The PDK used here is ASAP7 with modified .lib files: the timing, capacitance and power values were changed, while the .lef, .gds and wire RC files are unchanged. All results below are for the modified .lib, and differ from what the original PDK gives.

--- src/rtl/axis_packet_generator.sv ---
// AXI4-Stream fixed-length packet source with sequence/beat tagging, gap and count control.
// Optional PKTGEN_STALL_STATS_EN adds a saturating stall_count output.
module axis_packet_generator #(
    parameter int DWIDTH    = 512,
    parameter int LEN_WIDTH = 16
) (
    input  logic                 aclk,
    input  logic                 areset,
    input  logic                 start,
    input  logic                 stop,
    input  logic [LEN_WIDTH-1:0] pkt_len_beats,
    input  logic [31:0]          pkt_count,
    input  logic [7:0]           gap_cycles,
    output logic                 out_axis_tvalid,
    input  logic                 out_axis_tready,
    output logic [DWIDTH-1:0]    out_axis_tdata,
    output logic                 out_axis_tlast,
    output logic                 busy,
    output logic                 done,
    output logic [31:0]          sent_count
`ifdef PKTGEN_STALL_STATS_EN
    ,
    output logic [31:0]          stall_count
`endif
);

    typedef enum logic [1:0] {IDLE, SEND, GAP} state_t;

    state_t               state_q, state_d;
    logic [LEN_WIDTH-1:0] last_q, last_d;
    logic [LEN_WIDTH-1:0] beat_q, beat_d;
    logic [31:0]          cnt_q, cnt_d;
    logic [31:0]          seq_q, seq_d;
    logic [31:0]          sent_q, sent_d;
    logic [7:0]           gap_q, gap_d;
    logic [7:0]           gap_cnt_q, gap_cnt_d;
    logic                 stop_q, stop_d;
    logic                 done_q, done_d;
    logic                 tlast_q, tlast_d;
    logic                 hs, stop_seen;
`ifdef PKTGEN_STALL_STATS_EN
    logic [31:0]          stall_q, stall_d;
`endif

    assign hs        = (state_q == SEND) && out_axis_tready;
    assign stop_seen = stop_q || stop;

    always_comb begin
        state_d   = state_q;
        last_d    = last_q;
        beat_d    = beat_q;
        cnt_d     = cnt_q;
        seq_d     = seq_q;
        sent_d    = sent_q;
        gap_d     = gap_q;
        gap_cnt_d = gap_cnt_q;
        stop_d    = stop_q;
        done_d    = 1'b0;
        case (state_q)
            IDLE: begin
                if (start) begin
                    state_d = SEND;
                    // a zero length is promoted to a single-beat packet
                    last_d  = (pkt_len_beats == '0) ? '0 : pkt_len_beats - LEN_WIDTH'(1);
                    cnt_d   = pkt_count;
                    gap_d   = gap_cycles;
                    seq_d   = '0;
                    beat_d  = '0;
                    sent_d  = '0;
                    stop_d  = stop;
                end
            end
            SEND: begin
                stop_d = stop_seen;
                if (hs) begin
                    if (beat_q == last_q) begin
                        sent_d = sent_q + 32'd1;
                        seq_d  = seq_q + 32'd1;
                        beat_d = '0;
                        if (stop_seen || (cnt_q != '0 && (sent_q + 32'd1) == cnt_q)) begin
                            state_d = IDLE;
                            done_d  = 1'b1;
                            stop_d  = 1'b0;
                        end else if (gap_q != '0) begin
                            state_d   = GAP;
                            gap_cnt_d = gap_q;
                        end
                    end else begin
                        beat_d = beat_q + LEN_WIDTH'(1);
                    end
                end
            end
            GAP: begin
                stop_d = stop_seen;
                if (stop_seen) begin
                    state_d = IDLE;
                    done_d  = 1'b1;
                    stop_d  = 1'b0;
                end else if (gap_cnt_q <= 8'd1) begin
                    state_d = SEND;
                end else begin
                    gap_cnt_d = gap_cnt_q - 8'd1;
                end
            end
            default: state_d = IDLE;
        endcase
        // tlast is registered from next-state so no path from tready reaches it
        tlast_d = (state_d == SEND) && (beat_d == last_d);
    end

`ifdef PKTGEN_STALL_STATS_EN
    always_comb begin
        stall_d = stall_q;
        if (state_q == IDLE && start)
            stall_d = '0;
        else if (state_q == SEND && !out_axis_tready && stall_q != '1)
            stall_d = stall_q + 32'd1;
    end
`endif

    always_ff @(posedge aclk) begin
        if (areset) begin
            state_q   <= IDLE;
            last_q    <= '0;
            beat_q    <= '0;
            cnt_q     <= '0;
            seq_q     <= '0;
            sent_q    <= '0;
            gap_q     <= '0;
            gap_cnt_q <= '0;
            stop_q    <= 1'b0;
            done_q    <= 1'b0;
            tlast_q   <= 1'b0;
`ifdef PKTGEN_STALL_STATS_EN
            stall_q   <= '0;
`endif
        end else begin
            state_q   <= state_d;
            last_q    <= last_d;
            beat_q    <= beat_d;
            cnt_q     <= cnt_d;
            seq_q     <= seq_d;
            sent_q    <= sent_d;
            gap_q     <= gap_d;
            gap_cnt_q <= gap_cnt_d;
            stop_q    <= stop_d;
            done_q    <= done_d;
            tlast_q   <= tlast_d;
`ifdef PKTGEN_STALL_STATS_EN
            stall_q   <= stall_d;
`endif
        end
    end

    always_comb begin
        out_axis_tdata        = '0;
        out_axis_tdata[31:0]  = seq_q;
        out_axis_tdata[63:32] = 32'(beat_q);
    end

    assign out_axis_tvalid = (state_q == SEND);
    assign out_axis_tlast  = tlast_q;
    assign busy            = (state_q != IDLE);
    assign done            = done_q;
    assign sent_count      = sent_q;
`ifdef PKTGEN_STALL_STATS_EN
    assign stall_count     = stall_q;
`endif

endmodule

--- config.mk ---
export PLATFORM = asap7
export DESIGN_NAME = axis_packet_generator
export DESIGN_NICKNAME = d
export VERILOG_FILES = /design/src/rtl/axis_packet_generator.sv
export SDC_FILE = /design/constraint.sdc
export NUM_CORES = 1
export LEC_CHECK = 0
export ABC_AREA = 1
export BUFFER_PORTS_ARGS = -buffer_cell BUFx2_ASAP7_75t_R
export CORE_MARGIN = 1
export CORE_UTILIZATION = 51
export CORNER = WC
export DETAILED_ROUTE_END_ITERATION = 12
export GPL_TIMING_DRIVEN = 0
export PLACE_DENSITY = 0.83
export REMOVE_ABC_BUFFERS = 1
export SYNTH_ARGS = -nofsm -noshare
export SYNTH_HDL_FRONTEND = slang
export SYNTH_SLANG_ARGS = --single-unit
export WC_NLDM_LIB_FILES = /design/modified/asap7sc7p5t_AO_RVT_SS_nldm_211120.lib /design/modified/asap7sc7p5t_INVBUF_RVT_SS_nldm_220122.lib /design/modified/asap7sc7p5t_OA_RVT_SS_nldm_211120.lib /design/modified/asap7sc7p5t_SIMPLE_RVT_SS_nldm_211120.lib /design/modified/asap7sc7p5t_SEQ_RVT_SS_nldm_220123.lib
--- constraint.sdc ---
# times in ps, capacitances in fF
create_clock -name aclk -period 620 [get_ports aclk]
set_input_delay 0 -clock aclk [delete_from_list [all_inputs] [get_ports aclk]]
set_output_delay 0 -clock aclk [all_outputs]
set_load 5 [all_outputs]
--- asap7_excerpts/config.mk ---
# Excerpt of asap7/config.mk
# The design's config.mk overrides what is set with ?=.
export DONT_USE_CELLS          = *x1p*_ASAP7* *xp*_ASAP7*
export DONT_USE_CELLS          += SDF* ICG*
export IO_PLACER_H             ?= M4
export IO_PLACER_V             ?= M5
export MIN_ROUTING_LAYER       ?= M2
export MIN_CLK_ROUTING_LAYER   ?= M4
export MAX_ROUTING_LAYER       ?= M7
--- asap7_excerpts/tech.lef ---
# Excerpt of asap7/lef/asap7_tech_1x_201209.lef
LAYER M1
  TYPE ROUTING ;
  DIRECTION VERTICAL ;
  PITCH 0.036 ;
  WIDTH 0.018 ;
END M1
LAYER M2
  TYPE ROUTING ;
  DIRECTION HORIZONTAL ;
  WIDTH 0.018 ;
  PITCH 0.045 0.036 ;
END M2
LAYER M3
  TYPE ROUTING ;
  DIRECTION VERTICAL ;
  PITCH 0.036 ;
  WIDTH 0.018 ;
END M3
LAYER M4
  TYPE ROUTING ;
  DIRECTION HORIZONTAL ;
  PITCH 0.048 ;
  WIDTH 0.024 ;
END M4
LAYER M5
  TYPE ROUTING ;
  DIRECTION VERTICAL ;
  PITCH 0.048 ;
  WIDTH 0.024 ;
END M5
LAYER M6
  TYPE ROUTING ;
  DIRECTION HORIZONTAL ;
  PITCH 0.064 ;
  WIDTH 0.032 ;
END M6
LAYER M7
  TYPE ROUTING ;
  DIRECTION VERTICAL ;
  PITCH 0.064 ;
  WIDTH 0.032 ;
  TYPE ROUTING ;
  DIRECTION VERTICAL ;
END M7
# Excerpt of asap7/lef/asap7sc7p5t_28_R_1x_220121a.lef
SITE asap7sc7p5t
  CLASS CORE ;
  SIZE 0.054 BY 0.270 ;
END asap7sc7p5t
--- asap7_excerpts/setRC.tcl ---
# Excerpt of asap7/setRC.tcl
# kohm/um and fF/um, for estimates until the routed wires are extracted.
set_layer_rc -layer M2 -resistance 4.62311E-02 -capacitance 1.84542E-01
set_layer_rc -layer M3 -resistance 3.63251E-02 -capacitance 1.53955E-01
set_layer_rc -layer M4 -resistance 2.03083E-02 -capacitance 1.89434E-01
set_layer_rc -layer M5 -resistance 1.93005E-02 -capacitance 1.71593E-01
set_layer_rc -layer M6 -resistance 1.18619E-02 -capacitance 1.76146E-01
set_layer_rc -layer M7 -resistance 1.25311E-02 -capacitance 1.47030E-01
set_wire_rc -signal -resistance 3.23151E-02 -capacitance 1.73323E-01
set_wire_rc -clock -resistance 5.13971E-02 -capacitance 1.44549E-01
--- asap7_excerpts/modified/cells.lib ---
/* modified .lib: these are not the original PDK's values */
/* An excerpt, not the whole library; the values are the modified ones that the flow read. It holds,
   for a selection of cell families, the type with the most instances after synthesis of the first
   run. Some cells of the worst setup path after layout of the first run are included. Some of that
   path's arcs have their delay table, with only the index points near the path's slews and loads.
   Of an arc's conditions, only those that set its delay on the path are kept. Further tables are
   examples, with their first few index points only. Units and nominal conditions, the same in each
   file, are given once. Other cells, attributes and tables are omitted. */
/* /design/modified/asap7sc7p5t_AO_RVT_SS_nldm_211120.lib (modified) */
library (asap7sc7p5t_AO_RVT_SS_nldm_211120) {
  delay_model : table_lookup;
  capacitive_load_unit (1,ff);
  leakage_power_unit : "1pW";
  time_unit : "1ps";
  voltage_unit : "1V";
  input_threshold_pct_fall : 50;
  input_threshold_pct_rise : 50;
  nom_voltage : 0.63;
  output_threshold_pct_fall : 50;
  output_threshold_pct_rise : 50;
  slew_lower_threshold_pct_fall : 10;
  slew_lower_threshold_pct_rise : 10;
  slew_upper_threshold_pct_fall : 90;
  slew_upper_threshold_pct_rise : 90;
  lu_table_template (delay_template_7x7_x1) {
    variable_1 : input_net_transition;
    variable_2 : total_output_net_capacitance;
  }
  cell (AO21x1_ASAP7_75t_R) {
    area : 0.08748;
    leakage_power () {
      value : 2521;
    }
    pin (Y) {
      direction : output;
      function : "(A1 * A2) + (B)";
    }
    pin (A1) {
      direction : input;
      capacitance : 0.45791;
      rise_capacitance : 0.45791;
      fall_capacitance : 0.451283;
    }
    pin (A2) {
      direction : input;
      capacitance : 0.470144;
      rise_capacitance : 0.469932;
      fall_capacitance : 0.470144;
    }
    pin (B) {
      direction : input;
      capacitance : 0.470935;
      rise_capacitance : 0.467553;
      fall_capacitance : 0.470935;
    }
  }
  cell (AOI21x1_ASAP7_75t_R) {
    area : 0.11664;
    pin (Y) {
      direction : output;
      function : "(!A1 * !B) + (!A2 * !B)";
      timing () {
        related_pin : "A2";
        timing_sense : negative_unate;
        timing_type : combinational;
        cell_rise (delay_template_7x7_x1) {
          index_1 ("20, 40, 80");
          index_2 ("2.88, 5.76");
          values ( \
            "23.2037, 36.1752", \
            "26.7802, 39.7577", \
            "32.9759, 47.0822" \
          );
        }
      }
    }
    pin (A1) {
      direction : input;
      capacitance : 0.916211;
      rise_capacitance : 0.908521;
      fall_capacitance : 0.916211;
    }
    pin (A2) {
      direction : input;
      capacitance : 0.787963;
      rise_capacitance : 0.787963;
      fall_capacitance : 0.785962;
    }
    pin (B) {
      direction : input;
      capacitance : 0.949051;
      rise_capacitance : 0.949051;
      fall_capacitance : 0.947174;
    }
  }
}
/* /design/modified/asap7sc7p5t_INVBUF_RVT_SS_nldm_220122.lib (modified) */
library (asap7sc7p5t_INVBUF_RVT_SS_nldm_211120) {
  lu_table_template (delay_template_7x7_x1) {
    variable_1 : input_net_transition;
    variable_2 : total_output_net_capacitance;
  }
  power_lut_template (power_template_7x7_x1) {
    variable_1 : input_transition_time;
    variable_2 : total_output_net_capacitance;
  }
  cell (BUFx2_ASAP7_75t_R) {
    area : 0.0729;
    leakage_power () {
      value : 3960.39;
    }
    pin (Y) {
      direction : output;
      function : "A";
      internal_power () {
        related_pin : "A";
        rise_power (power_template_7x7_x1) {
          index_1 ("5, 10");
          index_2 ("1.44, 2.88");
          values ( \
            "0.175276, 0.183259", \
            "0.172852, 0.180568" \
          );
        }
      }
    }
    pin (A) {
      direction : input;
      capacitance : 0.62806;
      rise_capacitance : 0.62806;
      fall_capacitance : 0.627905;
    }
  }
  cell (BUFx6f_ASAP7_75t_R) {
    area : 0.1458;
    pin (Y) {
      direction : output;
      function : "A";
      timing () {
        related_pin : "A";
        timing_sense : positive_unate;
        timing_type : combinational;
        cell_fall (delay_template_7x7_x1) {
          index_1 ("20, 40, 80");
          index_2 ("2.88, 5.76, 11.52");
          values ( \
            "25.0631, 28.0075, 32.9191", \
            "31.0493, 34.0137, 38.8996", \
            "39.864, 43.0513, 48.2288" \
          );
        }
      }
    }
    pin (A) {
      direction : input;
      capacitance : 1.38786;
      rise_capacitance : 1.38786;
      fall_capacitance : 1.38634;
    }
  }
  cell (INVx1_ASAP7_75t_R) {
    area : 0.04374;
    leakage_power () {
      value : 898.091;
    }
    pin (Y) {
      direction : output;
      function : "!A";
    }
    pin (A) {
      direction : input;
      capacitance : 0.746608;
      rise_capacitance : 0.746608;
      fall_capacitance : 0.745764;
    }
  }
  cell (INVx3_ASAP7_75t_R) {
    area : 0.0729;
    pin (Y) {
      direction : output;
      function : "!A";
      timing () {
        related_pin : "A";
        timing_sense : negative_unate;
        timing_type : combinational;
        cell_fall (delay_template_7x7_x1) {
          index_1 ("20, 40, 80");
          index_2 ("2.88, 5.76, 11.52");
          values ( \
            "15.8256, 21.2456, 31.5016", \
            "21.4692, 28.8477, 39.9749", \
            "28.9203, 39.6151, 54.9253" \
          );
        }
      }
    }
    pin (A) {
      direction : input;
      capacitance : 2.1184;
      rise_capacitance : 2.1184;
      fall_capacitance : 2.11534;
    }
  }
}
/* /design/modified/asap7sc7p5t_OA_RVT_SS_nldm_211120.lib (modified) */
library (asap7sc7p5t_OA_RVT_SS_nldm_211120) {
  lu_table_template (delay_template_7x7_x1) {
    variable_1 : input_net_transition;
    variable_2 : total_output_net_capacitance;
  }
  cell (OA21x2_ASAP7_75t_R) {
    area : 0.10206;
    leakage_power () {
      value : 3943.17;
    }
    pin (Y) {
      direction : output;
      function : "(A1 * B) + (A2 * B)";
      timing () {
        related_pin : "A1";
        timing_sense : positive_unate;
        timing_type : combinational;
        cell_rise (delay_template_7x7_x1) {
          index_1 ("5, 10");
          index_2 ("1.44, 2.88, 5.76");
          values ( \
            "35.0289, 41.7594, 53.5069", \
            "36.8049, 43.5448, 55.296" \
          );
        }
      }
    }
    pin (A1) {
      direction : input;
      capacitance : 0.466835;
      rise_capacitance : 0.462581;
      fall_capacitance : 0.466835;
    }
    pin (A2) {
      direction : input;
      capacitance : 0.494061;
      rise_capacitance : 0.494061;
      fall_capacitance : 0.493352;
    }
    pin (B) {
      direction : input;
      capacitance : 0.483763;
      rise_capacitance : 0.483763;
      fall_capacitance : 0.478248;
    }
  }
}
/* /design/modified/asap7sc7p5t_SIMPLE_RVT_SS_nldm_211120.lib (modified) */
library (asap7sc7p5t_SIMPLE_RVT_SS_nldm_211120) {
  lu_table_template (delay_template_7x7_x1) {
    variable_1 : input_net_transition;
    variable_2 : total_output_net_capacitance;
  }
  power_lut_template (power_template_7x7_x1) {
    variable_1 : input_transition_time;
    variable_2 : total_output_net_capacitance;
  }
  cell (AND2x2_ASAP7_75t_R) {
    area : 0.08748;
    leakage_power () {
      value : 2574.64;
    }
    pin (Y) {
      direction : output;
      function : "(A * B)";
    }
    pin (A) {
      direction : input;
      capacitance : 0.483296;
      rise_capacitance : 0.483296;
      fall_capacitance : 0.472126;
    }
    pin (B) {
      direction : input;
      capacitance : 0.529619;
      rise_capacitance : 0.529079;
      fall_capacitance : 0.529619;
    }
  }
  cell (AND3x1_ASAP7_75t_R) {
    area : 0.08748;
    pin (Y) {
      direction : output;
      function : "(A * B * C)";
      timing () {
        related_pin : "A";
        timing_sense : positive_unate;
        timing_type : combinational;
        cell_fall (delay_template_7x7_x1) {
          index_1 ("20, 40");
          index_2 ("1.44, 2.88");
          values ( \
            "34.5914, 43.1178", \
            "41.7071, 50.2258" \
          );
        }
      }
    }
    pin (A) {
      direction : input;
      capacitance : 0.592561;
      rise_capacitance : 0.59081;
      fall_capacitance : 0.592561;
    }
    pin (B) {
      direction : input;
      capacitance : 0.552024;
      rise_capacitance : 0.552024;
      fall_capacitance : 0.542143;
    }
    pin (C) {
      direction : input;
      capacitance : 0.55117;
      rise_capacitance : 0.55117;
      fall_capacitance : 0.53938;
    }
  }
  cell (NAND2x1_ASAP7_75t_R) {
    area : 0.08748;
    leakage_power () {
      value : 1172.88;
    }
    pin (Y) {
      direction : output;
      function : "(!A) + (!B)";
      internal_power () {
        related_pin : "B";
        rise_power (power_template_7x7_x1) {
          index_1 ("5, 10, 20");
          index_2 ("0.72, 1.44, 2.88");
          values ( \
            "0.171866, 0.177241, 0.181152", \
            "0.164807, 0.171538, 0.1762", \
            "0.159326, 0.162957, 0.169753" \
          );
        }
      }
    }
    pin (A) {
      direction : input;
      capacitance : 0.786164;
      rise_capacitance : 0.786164;
      fall_capacitance : 0.758557;
    }
    pin (B) {
      direction : input;
      capacitance : 0.785777;
      rise_capacitance : 0.785699;
      fall_capacitance : 0.785777;
    }
  }
  cell (NAND2x2_ASAP7_75t_R) {
    area : 0.1458;
    pin (Y) {
      direction : output;
      function : "(!A) + (!B)";
      timing () {
        related_pin : "B";
        timing_sense : negative_unate;
        timing_type : combinational;
        cell_rise (delay_template_7x7_x1) {
          index_1 ("20, 40, 80");
          index_2 ("2.88, 5.76");
          values ( \
            "20.6963, 29.528", \
            "27.2113, 36.326", \
            "36.3416, 48.6186" \
          );
        }
      }
    }
    pin (A) {
      direction : input;
      capacitance : 1.52254;
      rise_capacitance : 1.52254;
      fall_capacitance : 1.47078;
    }
    pin (B) {
      direction : input;
      capacitance : 1.62431;
      rise_capacitance : 1.62431;
      fall_capacitance : 1.62234;
    }
  }
  cell (NOR2x1_ASAP7_75t_R) {
    area : 0.08748;
    leakage_power () {
      value : 1677.14;
    }
    pin (Y) {
      direction : output;
      function : "(!A * !B)";
    }
    pin (A) {
      direction : input;
      capacitance : 1.03423;
      rise_capacitance : 1.0044;
      fall_capacitance : 1.03423;
    }
    pin (B) {
      direction : input;
      capacitance : 1.05122;
      rise_capacitance : 1.05122;
      fall_capacitance : 1.04932;
    }
  }
  cell (NOR3x2_ASAP7_75t_R) {
    area : 0.2916;
    pin (Y) {
      direction : output;
      function : "(!A * !B * !C)";
      timing () {
        related_pin : "C";
        timing_sense : negative_unate;
        timing_type : combinational;
        cell_fall (delay_template_7x7_x1) {
          index_1 ("40, 80");
          index_2 ("1.44, 2.88, 5.76");
          values ( \
            "30.4705, 34.8011, 42.8151", \
            "42.2829, 48.1682, 58.1418" \
          );
        }
      }
    }
    pin (A) {
      direction : input;
      capacitance : 2.75378;
      rise_capacitance : 2.75378;
      fall_capacitance : 2.74523;
    }
    pin (B) {
      direction : input;
      capacitance : 2.68047;
      rise_capacitance : 2.60811;
      fall_capacitance : 2.68047;
    }
    pin (C) {
      direction : input;
      capacitance : 2.46423;
      rise_capacitance : 2.36997;
      fall_capacitance : 2.46423;
    }
  }
  cell (OR3x1_ASAP7_75t_R) {
    area : 0.08748;
    leakage_power () {
      value : 1454.11;
    }
    pin (Y) {
      direction : output;
      function : "(A) + (B) + (C)";
      timing () {
        related_pin : "A";
        timing_sense : positive_unate;
        timing_type : combinational;
        cell_rise (delay_template_7x7_x1) {
          index_1 ("5, 10, 20");
          index_2 ("0.72, 1.44, 2.88");
          values ( \
            "25.2185, 31.6073, 43.8495", \
            "27.5048, 33.9249, 46.2248", \
            "32.0641, 38.4502, 50.6103" \
          );
        }
      }
    }
    pin (A) {
      direction : input;
      capacitance : 0.631556;
      rise_capacitance : 0.631556;
      fall_capacitance : 0.630705;
    }
    pin (B) {
      direction : input;
      capacitance : 0.587538;
      rise_capacitance : 0.579955;
      fall_capacitance : 0.587538;
    }
    pin (C) {
      direction : input;
      capacitance : 0.588138;
      rise_capacitance : 0.577863;
      fall_capacitance : 0.588138;
    }
  }
  cell (TIELOx1_ASAP7_75t_R) {
    area : 0.04374;
    leakage_power () {
      value : 2.14508;
    }
    pin (L) {
      direction : output;
      function : "0";
    }
  }
  cell (XOR2x2_ASAP7_75t_R) {
    area : 0.16038;
    leakage_power () {
      value : 7471.77;
    }
    pin (Y) {
      direction : output;
      function : "(A * !B) + (!A * B)";
      timing () {
        related_pin : "B";
        timing_sense : negative_unate;
        timing_type : combinational;
        when : "A";
        cell_rise (delay_template_7x7_x1) {
          index_1 ("10, 20, 40, 80");
          index_2 ("1.44, 2.88");
          values ( \
            "41.7999, 46.8215", \
            "44.765, 49.7908", \
            "50.344, 55.3559", \
            "58.6639, 63.6633" \
          );
        }
      }
    }
    pin (A) {
      direction : input;
      capacitance : 0.999761;
      rise_capacitance : 0.924538;
      fall_capacitance : 0.999761;
    }
    pin (B) {
      direction : input;
      capacitance : 1.06336;
      rise_capacitance : 1.06336;
      fall_capacitance : 1.05392;
    }
  }
}
/* /design/modified/asap7sc7p5t_SEQ_RVT_SS_nldm_220123.lib (modified) */
library (asap7sc7p5t_SEQ_RVT_SS_nldm_220123) {
  lu_table_template (delay_template_7x7) {
    variable_1 : input_net_transition;
    variable_2 : total_output_net_capacitance;
  }
  power_lut_template (passive_power_template_7x1) {
    variable_1 : input_transition_time;
  }
  cell (DFFHQNx1_ASAP7_75t_R) {
    area : 0.2916;
    leakage_power () {
      value : 4533.47;
    }
    pin (QN) {
      direction : output;
      function : "IQN";
      timing () {
        related_pin : "CLK";
        timing_sense : non_unate;
        timing_type : rising_edge;
        cell_fall (delay_template_7x7) {
          index_1 ("20, 40");
          index_2 ("1.44, 2.88, 5.76");
          values ( \
            "56.2217, 65.1171, 78.0728", \
            "60.8644, 69.7619, 82.72" \
          );
        }
      }
    }
    pin (CLK) {
      direction : input;
      capacitance : 0.500235;
      rise_capacitance : 0.500155;
      fall_capacitance : 0.500235;
      internal_power () {
        when : "(!D * !QN)";
        fall_power (passive_power_template_7x1) {
          index_1 ("5, 10, 20");
          values ( \
            "0.568641, 0.565991, 0.560829" \
          );
        }
      }
    }
    pin (D) {
      direction : input;
      capacitance : 0.587693;
      rise_capacitance : 0.587693;
      fall_capacitance : 0.580896;
    }
    ff (IQN,IQNN) {
      clocked_on : "CLK";
      next_state : "!D";
    }
  }
}
(results with the modified .lib)
* Word-level counts from Yosys, hierarchy flattened
Cells that the tools add are included.
** Word-level totals
- Register bits after elaboration :: 149
- Input port bits :: 61
- Word-level logic and storage cells :: 86
** Operators by class
- Add/sub/neg operators :: 5
- Magnitude comparators :: 1
- Equal/unequal tests :: 13
- Muxes and demuxes :: 39
- Reduce and logical (&&, ||, !) cells :: 17
** Operators with widths (count)
- $mux W32 :: 5
- $pmux W32 S2 :: 2
- $mux W16 :: 6
- $add A32 B1 Y32 const B :: 2
- $mux W8 :: 6
- $eq A16 B16 Y1 :: 2
- $eq A32 B32 Y1 :: 1
- $pmux W16 S2 :: 1
- $reduce_bool A32 Y1 :: 1
- $add A16 B1 Y16 const B :: 1
- $logic_not A16 Y1 :: 1
- $pmux W8 S2 :: 1
- $sub A16 B1 Y16 const B :: 1
- $mux W2 :: 7
- $le A8 B1 Y1 const B :: 1
- $mux W1 :: 8
- $ne A2 B2 Y1 const B :: 4
- $reduce_bool A8 Y1 :: 1
- $sub A8 B1 Y8 const B :: 1
- $reduce_and A7 Y1 :: 1
- $ne A2 B1 Y1 const B :: 3
- $pmux W2 S3 :: 1
- $reduce_bool A2 Y1 :: 3
- $eq A2 B1 Y1 const B :: 2
- 9 further kinds :: 13

* Longest topological paths before layout
Gate-level depths: netlist of the first run.
- Depth in word-level cells :: 10
- Gate-level depth with buffers :: 18
- Gate-level depth less buffers :: 18

* Worst setup path after synthesis of the first run
OpenSTA, ideal clock, no wires.
- Kind :: reg-to-reg
- Start point :: reg sent_q[0], in the netlist sent_count[0]
- End point :: reg gap_cnt_q[0]
- Setup time :: 20.4 ps
- Data arrival time :: 515.6 ps
- Required time :: 599.6 ps
- Path slack :: 84.0 ps
- Cell stages (with the launch flop) :: 18
- Path buffers :: 0
- Clock period less this slack :: 536.0 ps
- Cells stage by stage :: DFFHQNx1 NOR2x2 NAND2x2 NOR2x2 NAND2x2 INVx2 NAND2x2 AO21x1 NAND2x1 NAND2x1 AOI21x1 NAND3x1 NOR2x1 AOI21x1 AOI21x1 INVx2 NAND2x1 AOI21x1
** Between the ends
- Word-level cells in the longest chain between the ends :: 6
** RTL lines
- start, declared :: line 34 : logic [31:0] sent_q, sent_d;
- start signal, assigned :: line 143 : sent_q <= sent_d;
- $add A32 B1 Y32 :: line 80 : if (stop_seen || (cnt_q != '0 && (sent_q + 32'd1) == cnt_q)) begin
- $eq A32 B32 Y1 :: line 80
- $logic_and A1 B1 Y1 :: line 80
- $logic_or A1 B1 Y1 :: line 80
- $ne A2 B2 Y1 (no line)
- $reduce_and A7 Y1 (no line)
- end signal, assigned :: line 145 : gap_cnt_q <= gap_cnt_d;
- end, declared :: line 36 : logic [7:0] gap_cnt_q, gap_cnt_d;
No other way between the ends.
A chain may end at the register's enable or synchronous reset.

* Worst setup path after layout of the first run
- Start point :: reg beat_q[13]
- End point :: reg seq_q[15]
** Between the ends
- Word-level cells in the longest chain between the ends :: 3
** RTL lines
- start, declared :: line 31 : logic [LEN_WIDTH-1:0] beat_q, beat_d;
- start signal, assigned :: line 140 : beat_q <= beat_d;
- $eq A16 B16 Y1 :: line 76 : if (beat_q == last_q) begin
- $ne A2 B1 Y1 (no line)
- $reduce_and A4 Y1 (no line)
- end signal, assigned :: line 142 : seq_q <= seq_d;
- end, declared :: line 33 : logic [31:0] seq_q, seq_d;
No other way between the ends.

* The excerpt's cells in the synthesized netlist of the first run
** Instances and area
- BUFx2 :: count 522, total area 38.054 um2
- INVx1 :: count 177, total area 7.742 um2
- NAND2x1 :: count 174, total area 15.222 um2
- NOR2x1 :: count 152, total area 13.297 um2
- DFFHQNx1 :: count 149, total area 43.448 um2
- AO21x1 :: count 106, total area 9.273 um2
- AND2x2 :: count 78, total area 6.823 um2
- AOI21x1 :: count 70, total area 8.165 um2
- OA21x2 :: count 64, total area 6.532 um2
- XOR2x2 :: count 62, total area 9.944 um2
- AND3x1 :: count 43, total area 3.762 um2
- OR3x1 :: count 9, total area 0.787 um2
- NAND2x2 :: count 7, total area 1.021 um2
- BUFx6f :: count 1, total area 0.146 um2
- TIELOx1 :: count 1, total area 0.044 um2
- types not in the excerpt (19) :: count 176, total area 25.705 um2
- total :: count 1791, total area 189.963 um2

* Slew, load and delay along the final worst setup path of the first run
Loads are pin plus wire capacitance. Wire resistance can move a delay away from a plain table lookup.
** Launch
- Kind :: reg-to-reg
- Launch clock arrival :: 119.0 ps
** Arcs
- DFFHQNx1 :: timing arc CLK -> QN, edges rise -> fall, wire delay to the input 0.0 ps, input transition 23.6 ps, fanout 3, output load 3.06 fF, arc delay 66.7 ps
- XOR2x2 :: timing arc B -> Y, edges fall -> rise, wire delay to the input 0.2 ps, input transition 39.0 ps, fanout 2, output load 2.36 fF, arc delay 53.1 ps
- INVx1 :: timing arc A -> Y, edges rise -> fall, wire delay to the input 0.3 ps, input transition 22.4 ps, fanout 1, output load 1.08 fF, arc delay 17.5 ps
- NAND3x1 :: timing arc A -> Y, edges fall -> rise, wire delay to the input 0.1 ps, input transition 18.2 ps, fanout 1, output load 2.48 fF, arc delay 28.1 ps
- NOR3x2 :: timing arc C -> Y, edges rise -> fall, wire delay to the input 0.2 ps, input transition 49.3 ps, fanout 2, output load 1.94 fF, arc delay 34.8 ps
- AOI21x1 :: timing arc A2 -> Y, edges fall -> rise, wire delay to the input 0.2 ps, input transition 33.2 ps, fanout 2, output load 3.78 fF, arc delay 29.3 ps
- NOR2x2 :: timing arc B -> Y, edges rise -> fall, wire delay to the input 0.9 ps, input transition 50.2 ps, fanout 2, output load 3.18 fF, arc delay 31.0 ps
- BUFx6f :: timing arc A -> Y, edges fall -> fall, wire delay to the input 0.3 ps, input transition 45.9 ps, fanout 8, output load 10.38 fF, arc delay 36.8 ps
- BUFx6f :: timing arc A -> Y, edges fall -> fall, wire delay to the input 4.8 ps, input transition 29.3 ps, fanout 7, output load 7.50 fF, arc delay 31.8 ps
- BUFx4f :: timing arc A -> Y, edges fall -> fall, wire delay to the input 1.4 ps, input transition 18.8 ps, fanout 11, output load 8.82 fF, arc delay 34.0 ps
- AND2x2 :: timing arc A -> Y, edges fall -> fall, wire delay to the input 0.4 ps, input transition 27.0 ps, fanout 2, output load 2.70 fF, arc delay 48.6 ps
- NAND2x2 :: timing arc B -> Y, edges fall -> rise, wire delay to the input 0.2 ps, input transition 25.6 ps, fanout 4, output load 4.24 fF, arc delay 26.6 ps
- INVx3 :: timing arc A -> Y, edges rise -> fall, wire delay to the input 0.3 ps, input transition 48.0 ps, fanout 6, output load 3.87 fF, arc delay 25.6 ps
- AND3x1 :: timing arc A -> Y, edges fall -> fall, wire delay to the input 0.4 ps, input transition 27.8 ps, fanout 2, output load 1.74 fF, arc delay 39.1 ps
- INVx1 :: timing arc A -> Y, edges fall -> rise, wire delay to the input 0.1 ps, input transition 27.2 ps, fanout 2, output load 1.29 fF, arc delay 23.4 ps
- AND3x1 :: timing arc A -> Y, edges rise -> rise, wire delay to the input 0.1 ps, input transition 28.6 ps, fanout 1, output load 0.85 fF, arc delay 46.7 ps
** At the end point
- Data arrival time :: 702.0 ps
- Required time :: 720.6 ps
- Path slack :: 18.6 ps

(results with the modified .lib)
==> reports/metrics.yaml, run 1 <==
run_status:
  outcome: "complete, no violations"
power:
  p_int_w: 0.000538
  p_seq_share_pct: 38.1
  power.total_w: 0.000796
  power_density_nw_per_um2: 3690
  power.leakage_nw: 4190
  vdd_ir_drop_max_v: 0.00168
  comb_power_share_pct: 29.1
  clkPwrFrac_pct: 32.8
  p_switching_w: 0.000254
  switching_share_pct: 31.9
clock_tree:
  cts_max_path_buffers: 2
  clock-root-buffer: "BUFx4"
  clk_latency_ps: 120
  path_clk_slew_ps: 24
  numCtsBuffers: 17
  ctsHtreeMaxLevel: 4
  cts.sinks: 149
  cts_tree: "built"
layout:
  postLayoutCoreUtil_pct: 58.6
  ff_latch_area_um2: 43.5
  fillerInstances: 1841
  fin_cells: 2335
  drive_gt1_share_pct: 33.9
  multi_input_area_um2: 101
  fin_area_um2: 216
  antennaDiodeCount: 0
  syn_to_final_growth_pct: 13.6
  layout.nets: 2243
setup_path:
  worst_setup_path_start_kind: "flop"
  path_class: "flop to flop"
  critPathRequiredTime_ps: 721
  endpoint_kind: "flop"
  crit_fanout: 11
  crit_arrival_ps: 702
sta:
  fin_skew_ps: 9.34
  maxSlewViolCount: 0
  setup_viol_count_final: 0
  fin_crit_ps: 601
  fin_crit_sh_pct: 97.0
  relSlewSlack_pct: 33.1
  rsz0062_at_grt: "yes"
  hold_viol: 0
  whs_ps: 1.91
  fmax_mhz: 1660
  tightest_slew_ps: 214
yosys:
  async_flop_share_pct: 0
  ys_warn_count: 1
  ys_top_cells_by_count: "BUFx2, INVx1, NAND2x1"
  ys.flop_type: "DFFHQNx1"
  synth-seq-cells: 149
  synth.distinct_cells: 34
  yosys.area.top_type_share_pct: 22.9
  synthMostInstantiatedCell: "BUFx2"
  synth_cells: 1791
  synth_area_um2: 190
  yosys.area.top_type: "DFFHQNx1"
  synth_area_leaders: "DFFHQNx1, BUFx2, NAND2x1"
  ys_seq_area_share_pct: 22.9
  avgSynthCellArea_um2: 0.106
die:
  core_um2: 369
  io-pin-count: 609
  die_h_um: 21.3
  die_x_um: 21.3
  initial_core_util_pct: 51.5
  num_rows: 71
  die-area_um2: 454
global_route:
  grt.m3_usage_pct: 24.2
  track_usage_pct: 11.3
  grtUsagem4_pct: 4.23
  grt_use_m2_pct: 21.8
  grt_max_degree: 41
  grt_pass1_wl_um: 6650
  grt_pass1_vias: 14000
  gr-total-overflow: 0
  top_usage_layer: "M3"
placed_design:
  placed_cells: 2033
  place_area_um2: 190
  hpwlAfterDp_um: 3410
  portBuffers: 144
  place.gp.congestion: 0.558
route:
  drc_errors: 0
  vias: 14400
  drtPass1Iterations: 4
  viasPerCell: 6.15
  first_iter_violations: 170
  drt_wl_total_um: 4370
  drt-wirelength-per-cell_um: 1.87
  ant_nets: 0
hold_path:
  hold_class: "primary input to flop"
flow_run:
  maxCapViolCount: 0
-- logic make-up after synthesis --
family | Yosys count | synth area share [%]
other | 1 | 0.0230
AOI/OAI and AO/OA | 310 | 18.2
xor gates and xnor gates | 75 | 6.36
DFF | 149 | 22.9
buffers and inverters | 709 | 24.5
and+or+nand+nor | 547 | 28.1
-- final timing paths --
kind / start / endpoint / slack, ps / cells after the start
worst max-delay path: beat_q[13] / seq_q[15] / 19 / 15
worst min-delay path: pkt_len_beats[15] / last_q[13] / 2 / 7
worst max register to register: beat_q[13] / seq_q[15] / 19 / 15
worst min register to register: seq_q[6] / seq_q[6] / 58 / 1
-- power groups by stage --
stage	logic, W	clock network, W	registers (W)
2_1_floorplan	0.000166	0	0.000311
4_1_cts	0.000227	0.000263	0.000303
3_5_place_dp	0.000195	0	0.000312
5_1_grt	0.000240	0.000270	0.000303
3_3_place_gp	0.000189	0	0.000312
6_report	0.000232	0.000261	0.000303
-- critical path: stages, from the launching register on --
cell      delay, ps
DFFHQNx1         67
XOR2x2           53
INVx1            17
NAND3x1          28
NOR3x2           35
AOI21x1          29
NOR2x2           31
BUFx6f           37
BUFx6f           32
BUFx4f           34
AND2x2           49
NAND2x2          27
INVx3            26
AND3x1           39
INVx1            23
AND3x1           47
-- flip-flops by register name, summed over array words and instances, names as in the netlist --
name	flops
seq_q	32
cnt_q	32
gap_q	8
last_q	16
sent_count	32
done	1
gap_cnt_q	8
out_axis_tlast	1
state_q	2
beat_q	16
stop_q	1
-- timing repair --
item                       in CTS  in global routing
pin swaps                       3                  5
gates resized for setup        12                  8
hold endpoints to repair       77                  4
setup endpoints to repair      86                 11
hold buffers                  240                  1
setup buffers                  13                 18
-- cell usage in the layout, fill, tap and decap left out, types with 8 or more instances in the layout --
cell type | netlist | final
TIELOx1 | 1 | 464
AND4x1 | 10 | 10
AO31x2 | 9 | 9
AOI211x1 | 9 | 9
BUFx10 | 0 | 17
OA211x2 | 16 | 16
OR3x1 | 9 | 9
NOR2x2 | 5 | 11
BUFx6f | 1 | 9
AO21x1 | 106 | 105
AOI21x1 | 70 | 70
BUFx2 | 522 | 409
AND2x2 | 78 | 78
NAND3x1 | 52 | 50
INVx1 | 177 | 172
XOR2x2 | 62 | 62
OAI21x1 | 15 | 15
INVx3 | 0 | 8
NOR2x1 | 152 | 146
XNOR2x2 | 10 | 10
AND3x1 | 43 | 43
DFFHQNx1 | 149 | 148
OA21x2 | 64 | 64
NAND2x1 | 174 | 174
AOI22x1 | 13 | 13
-- routing by layer --
| layer | wire length (um) | part of all wire [%] |
|---|---|---|
| M6 | 0 | 0 |
| M2 | 1370 | 31 |
| M3 | 2170 | 50 |
| M4 | 526 | 12 |
| M5 | 304 | 7.0 |
| M7 | 1 | 0.023 |
-- layout make-up --
cell class              count  area share (%)
flip-flops and latches    149            20.1
multi-input cells         932            46.6
inverters                 184            3.86
clock buffers              22            2.09
clock inverters             8           0.304
tie cells                 464            9.40
well taps                 142            1.92
repair buffers            434            15.6
-- per-stage QoR --
step	setup TNS (ps)	worst slack (ps)
final	0	18.6
after CTS	-12.9	-12.9
after global routing	-3.10	-3.10
after floorplan	-30762	-433
after global placement	-65734	-772
after detailed placement	-17262	-351
Note: power is estimated with default switching activity, not from simulation.
==> run 2, diff against run 1 <==
- GPL_TIMING_DRIVEN: 0 -> unset
(results with the modified .lib)
==> run 2 against run 1 <==
Effect of this change:
- core utilization shrank 1.6 points
- die area unchanged
- register-to-register slack better by 22 ps
- via count is 1.6% lower
- clock-buffer cell count down 1
- clock power down 2%
- critical path depth rose by 2
- critical path type unchanged
- largest cell class unchanged
- largest power group unchanged
==> reports/metrics.yaml, run 2 (synthesized netlist as in run 1, its figures left out) <==
run_status:
  outcome: "complete, no violations"  # unchanged
route:
  route.m3.wl_um: 2090  # was 2170 um
  drt_wl_total_um: 4290  # was 4370 um
  drt-wirelength-per-cell_um: 1.87  # about the same
  m4_wirelength_um: 553  # was 526 um
  drc_errors: 0  # unchanged
  ant_nets: 0  # unchanged
  wl_m2_um: 1380  # was 1370 um
  viasPerCell: 6.16  # was 6.15
  drtPass1Iterations: 4  # unchanged
  first_iter_violations: 184  # was 170
  vias: 14100  # was 14400
power:
  vdd_ir_drop_max_v: 0.00159  # was 0.00168 V
  clkPwrFrac_pct: 33.0  # was 32.8%
  p_int_w: 0.000521  # was 0.000538 W
  power.leakage_nw: 3920  # was 4190 nW
  p_switching_w: 0.000255  # was 0.000254 W
  p_seq_share_pct: 38.8  # was 38.1%
  comb_power_share_pct: 28.2  # was 29.1%
  power_density_nw_per_um2: 3720  # was 3690 nW/um^2
  switching_share_pct: 32.7  # was 31.9%
layout:
  drive_gt1_share_pct: 32.1  # was 33.9%
  syn_to_final_growth_pct: 10.5  # was 13.6%
  fin_area_um2: 210  # was 216 um^2
  layout_common_cells: "TIELOx1, BUFx2, NAND2x1, INVx1, NOR2x1"  # was TIELOx1, BUFx2, NAND2x1
  layout.nets: 2203  # was 2243
  antennaDiodeCount: 0  # unchanged
  layout_commonest_cell: "TIELOx1"  # unchanged
sta:
  fin_crit_ps: 580  # was 601 ps
  fmax_mhz: 1720  # was 1660 MHz
  fin_crit_sh_pct: 93.5  # was 97.0%
  setup_viol_count_final: 0  # unchanged
  finalSetupTns_ps: 0  # unchanged
  tightest_slew_ps: 262  # was 214 ps
  maxSlewViolCount: 0  # unchanged
  relSlewSlack_pct: 18.0  # was 33.1%
  rsz0062_at_grt: "no"  # was yes
  hold_viol: 0  # unchanged
  fin_skew_ps: 12.2  # was 9.34 ps
global_route:
  grt_pass1_vias: 13900  # was 14000
  grt_max_degree: 74  # was 41
  gr-total-overflow: 0  # unchanged
  track_usage_pct: 11.1  # was 11.3%
  grt_pass1_wl_um: 6570  # was 6650 um
placed_design:
  portBuffers: 144  # unchanged
  place.gp.congestion: 0.569  # was 0.558
  hpwlAfterDp_um: 3360  # was 3410 um
  place_area_um2: 188  # was 190 um^2
setup_path:
  reg2reg_from: "sent_count[4]"  # was beat_q[13]
  r2r-end: "gap_cnt_q[1]"  # was seq_q[15]
  reg2regPathDepth: 17  # was 15
  crit_fanout: 10  # was 11
  setup.worst_path.start: "sent_count[4]"  # was beat_q[13]
  crit_arrival_ps: 677  # was 702 ps
  rrSetupSlack_ps: 40  # was 19 ps
  worst_setup_path_start_kind: "flop"  # unchanged
  critPathRequiredTime_ps: 717  # was 721 ps
  endpoint_kind: "flop"  # unchanged
  critPathCapture: "gap_cnt_q[1]"  # was seq_q[15]
  path_class: "flop to flop"  # unchanged
flow_run:
  maxCapViolCount: 0  # unchanged
die:
  die_h_um: 21.3  # unchanged
  die_x_um: 21.3  # unchanged
  io-pin-count: 609  # unchanged
  initial_core_util_pct: 51.5  # unchanged
  num_rows: 71  # unchanged
  die-area_um2: 454  # unchanged
  core_um2: 369  # unchanged
clock_tree:
  clock-root-buffer: "BUFx4"  # unchanged
  path_clk_slew_ps: 24  # about the same
  clk_latency_ps: 123  # was 120 ps
  ctsHtreeMaxLevel: 4  # unchanged
  numCtsBuffers: 17  # unchanged
  cts_max_path_buffers: 2  # unchanged
  cts.sinks: 149  # unchanged
  cts_tree: "built"  # unchanged
hold_path:
  hold_class: "primary input to flop"  # unchanged
-- run 2: changes by cell type in the layout (fill, tap and decap cells not counted), moves of 3 or more --
cell / delta
BUFx2: -18
BUFx3: -3
BUFx4f: -4
BUFx6f: -9
INVx3: -4
INVx6: +3
NOR2x1: +6
NOR2x2: -6
-- run 2: stage by stage --
step	total power (W)	utilization [%]	setup WS, ps	instances	hold slack [ps]
after floorplan	0.000477	-	-433	1729	-5.83
after global placement	0.000500	51.1	69.3	2036	49.8
after detailed placement	0.000501	51.1	54.4	2036	49.9
after CTS	0.000778	56.9	48.3	2294	1.30
after global routing	0.000799	57.0	16.2	2296	0.479
final	0.000780	57.0	40.1	2296	6.19
-- run 2: power by group through the flow --
| stage | combinational [W] | clock [W] | sequential (W) |
|---|---|---|---|
| floorplan | 0.000166 | 0 | 0.000311 |
| CTS | 0.000216 | 0.000259 | 0.000303 |
| finish | 0.000220 | 0.000257 | 0.000303 |
| global route | 0.000228 | 0.000267 | 0.000303 |
| detailed placement | 0.000188 | 0 | 0.000312 |
| global placement | 0.000188 | 0 | 0.000312 |
-- run 2: layout make-up --
type	instances	area, um^2
clock buffer	21	4.14
clock inverter	10	0.948
fill	1929	159
inverter	184	8.24
multi-input combinational	932	99.9
sequential	149	43.4
tap	142	4.14
tie	464	20.3
timing repair buffer	394	28.8
-- run 2: what timing repair did --
item,4_1_cts,5_1_grt
hold buffers,227,2
gates resized for setup,0,0
hold endpoints to repair,76,2
setup buffers,0,0
-- run 2: worst min-delay path by stage --
stage | slack [ps] | start | end | cells past startpoint
5_1_grt | 0.5 | pkt_count[2] | cnt_q[2] | 5
3_3_place_gp | 50 | gap_cycles[7] | gap_q[7] | 2
4_1_cts | 1 | pkt_len_beats[14] | last_q[13] | 6
3_5_place_dp | 50 | gap_cycles[7] | gap_q[7] | 2
6_report | 6 | areset | seq_q[21] | 5
2_1_floorplan | -6 | areset | gap_cnt_q[0] | 1
-- run 2: per-layer routing --
layer	global-route usage (%)	part of all wire [%]
M3	23.0	49
M2	22.5	32
M5	4.07	6.2
M7	0	0
M6	0	0
M4	4.47	13
-- run 2: worst max-delay path: stages (launching register included) --
cell      delay (ps)
DFFHQNx1          74
NOR2x1            45
NAND3x1           56
INVx1             39
NAND2x1           39
INVx1             40
NAND2x1           29
NAND2x1           16
INVx1             22
NAND2x1           16
AOI22x1           16
NAND2x1           19
NOR2x2            22
AOI21x1           13
AOI21x1           19
BUFx2             53
NAND2x1           23
AOI21x1           14
==> run 3, diff against run 2 <==
- REMOVE_ABC_BUFFERS: 1 -> unset
(results with the modified .lib)
==> run 3 against run 2 <==
Effect of this change:
- non-clock buffer count grew 6
- largest power group unchanged
- flip-flop and latch count is the same
- cell count grew 0.30%
- sequential share of layout area shrank 0.074 points
- core utilization grew 0.21 points
- global-route usage grew 0.38 points
- critical path depth shrank 1
- combinational power is essentially flat
- fmax shrank 3.0%
- clock power is essentially flat
- via count grew 0.50%
- routed wire length grew 3.0%
==> reports/metrics.yaml, run 3 (synthesized netlist as in run 1, its figures left out) <==
run_status:
  outcome: "complete, no violations"  # unchanged
hold_path:
  hold_class: "primary input to flop"  # unchanged
clock_tree:
  cts_tree: "built"  # unchanged
  clock-root-buffer: "BUFx4"  # unchanged
  ctsHtreeMaxLevel: 4  # unchanged
  numCtsBuffers: 17  # unchanged
  cts_max_path_buffers: 2  # unchanged
  clk_latency_ps: 120  # was 123 ps
  path_clk_slew_ps: 23  # was 24 ps
  cts.sinks: 149  # unchanged
route:
  drt_wl_total_um: 4420  # was 4290 um
  first_iter_violations: 268  # was 184
  drtPass1Iterations: 4  # unchanged
  wl_m2_um: 1360  # was 1380 um
  vias: 14200  # was 14100
  m4_wirelength_um: 595  # was 553 um
  drc_errors: 0  # unchanged
  route.m3.wl_um: 2160  # was 2090 um
  viasPerCell: 6.17  # was 6.16
  drt-wirelength-per-cell_um: 1.92  # was 1.87 um
  ant_nets: 0  # unchanged
sta:
  relSlewSlack_pct: 20.2  # was 18.0%
  fin_crit_ps: 598  # was 580 ps
  fin_crit_sh_pct: 96.4  # was 93.5%
  setup_viol_count_final: 0  # unchanged
  setup_ws_ps: 22.2  # was 40.1 ps
  hold_viol: 0  # unchanged
  rsz0062_at_grt: "no"  # unchanged
  tightest_slew_ps: 255  # was 262 ps
  fin_skew_ps: 8.96  # was 12.2 ps
  finalSetupTns_ps: 0  # unchanged
  fmax_mhz: 1670  # was 1720 MHz
  maxSlewViolCount: 0  # unchanged
  whs_ps: 11.2  # was 6.19 ps
die:
  num_rows: 71  # unchanged
  io-pin-count: 609  # unchanged
  die-area_um2: 454  # unchanged
  die_x_um: 21.3  # unchanged
  core_um2: 369  # unchanged
  initial_core_util_pct: 51.5  # unchanged
  die_h_um: 21.3  # unchanged
setup_path:
  endpoint_kind: "flop"  # unchanged
  worst_setup_path_start_kind: "flop"  # unchanged
  cp_slowest_cell: "DFFHQNx1"  # unchanged
  cpLargestDelayFamily: "simple AND/OR/NAND/NOR gates"  # unchanged
  crit_path_max_incr_delay_ps: 75  # was 74 ps
  crit_chain: "NOR2x1 -> NAND2x2 -> NOR2x2 -> NAND2x2 -> INVx2 -> NAND2x2 -> XOR2x1 -> XOR2x1 -> NAND2x1 -> NOR2x2 -> AOI21x1 -> AOI21x1 -> BUFx2 -> NAND2x1 -> AOI21x1 -> BUFx2"  # was NOR2x1 -> NAND3x1 -> INVx1 -> NAND2x1 -> INVx1 -> NAND2x1 -> NAND2x1 -> INVx1 -> NAND2x1 -> AOI22x1 -> NAND2x1 -> NOR2x2 -> AOI21x1 -> AOI21x1 -> BUFx2 -> NAND2x1 -> AOI21x1
  crit_arrival_ps: 701  # was 677 ps
  crit_fanout: 10  # unchanged
  path_class: "flop to flop"  # unchanged
  critPathRequiredTime_ps: 723  # was 717 ps
  cp_num_buf_inv: 3  # was 4
layout:
  syn_to_final_growth_pct: 10.9  # was 10.5%
  fin_cells: 2303  # was 2296
  drive_gt1_share_pct: 32.4  # was 32.1%
  layout_common_cells: "TIELOx1, BUFx2, INVx1"  # was TIELOx1, BUFx2, NAND2x1, INVx1, NOR2x1
  antennaDiodeCount: 0  # unchanged
  fin_area_um2: 211  # was 210 um^2
  layout_commonest_cell: "TIELOx1"  # unchanged
  fillerInstances: 1782  # was 1929
  layout.nets: 2209  # was 2203
global_route:
  track_usage_pct: 11.5  # was 11.1%
  gr-total-overflow: 0  # unchanged
  grt_max_degree: 70  # was 74
  grt_pass1_wl_um: 6800  # was 6570 um
  grt_pass1_vias: 14000  # was 13900
placed_design:
  place.gp.congestion: 0.582  # was 0.569
  portBuffers: 144  # unchanged
  hpwlAfterDp_um: 3410  # was 3360 um
  placed_cells: 2036  # unchanged
  place_area_um2: 188  # about the same
  place_ws_ps: 51.6  # was 54.4 ps
power:
  power_density_nw_per_um2: 3690  # was 3720 nW/um^2
  vdd_ir_drop_max_v: 0.00165  # was 0.00159 V
  power.leakage_nw: 3960  # was 3920 nW
flow_run:
  maxCapViolCount: 0  # unchanged
## run 3: cell count changes in the layout (fill, tap and decap cells not counted), sizes merged
cell and change:
BUF +8, INV -1
## run 3: cell type report
cell class / instances / area (um^2) / share of cell area [%]
Multi-Input combinational cell: 932 / 100 / 47.5
Clock buffer: 23 / 4.37 / 2.08
Sequential cell: 149 / 43.4 / 20.6
Tie cell: 464 / 20.3 / 9.63
Timing Repair Buffer: 400 / 29.4 / 14.0
Clock inverter: 9 / 0.671 / 0.318
Tap cell: 142 / 4.14 / 1.96
Inverter: 184 / 8.22 / 3.90
## run 3: final timing paths
kind                                        start  slack (ps)           end  depth (start not counted)
worst max register to register      sent_count[4]          22  gap_cnt_q[7]                         16
worst min register to register           seq_q[8]          58      seq_q[8]                          1
worst min-delay path            pkt_len_beats[13]          11    last_q[13]                          7
worst max-delay path                sent_count[4]          22  gap_cnt_q[7]                         16
## run 3: repair_timing
item	in CTS	in global routing
resized for setup	0	3
setup buffers	0	2
setup endpoints to repair	0	1
hold buffers	232	1
hold endpoints to repair	74	1
## run 3: through the flow
step	total power (W)	util (%)
after floorplan	0.000537	-
after global placement	0.000499	51.1
after detailed placement	0.000500	51.1
after CTS	0.000776	57.1
after global routing	0.000796	57.2
final	0.000778	57.2
## run 3: worst reg2reg max path, stage by stage, from the launching register on
cell and delay [ps]:
DFFHQNx1 75, NOR2x1 51, NAND2x2 44, NOR2x2 54, NAND2x2 41, INVx2 22
NAND2x2 27, XOR2x1 39, XOR2x1 31, NAND2x1 20, NOR2x2 22, AOI21x1 15
AOI21x1 21, BUFx2 52, NAND2x1 27, AOI21x1 14, BUFx2 25
## run 3: metal layers
layer	GRT usage, %	part of all wire [%]	vias up
M7	0	0	-
M6	0	0	0
M5	4.40	6.8	2
M4	4.78	13	401
M3	24.0	49	1194
M2	22.7	31	7172
M1	-	-	5435
## run 3: where the power goes
part           internal (W)  total, W  switching [W]
logic             0.0000781  0.000220       0.000139
clock network      0.000150  0.000255       0.000104
registers          0.000295  0.000303     0.00000772
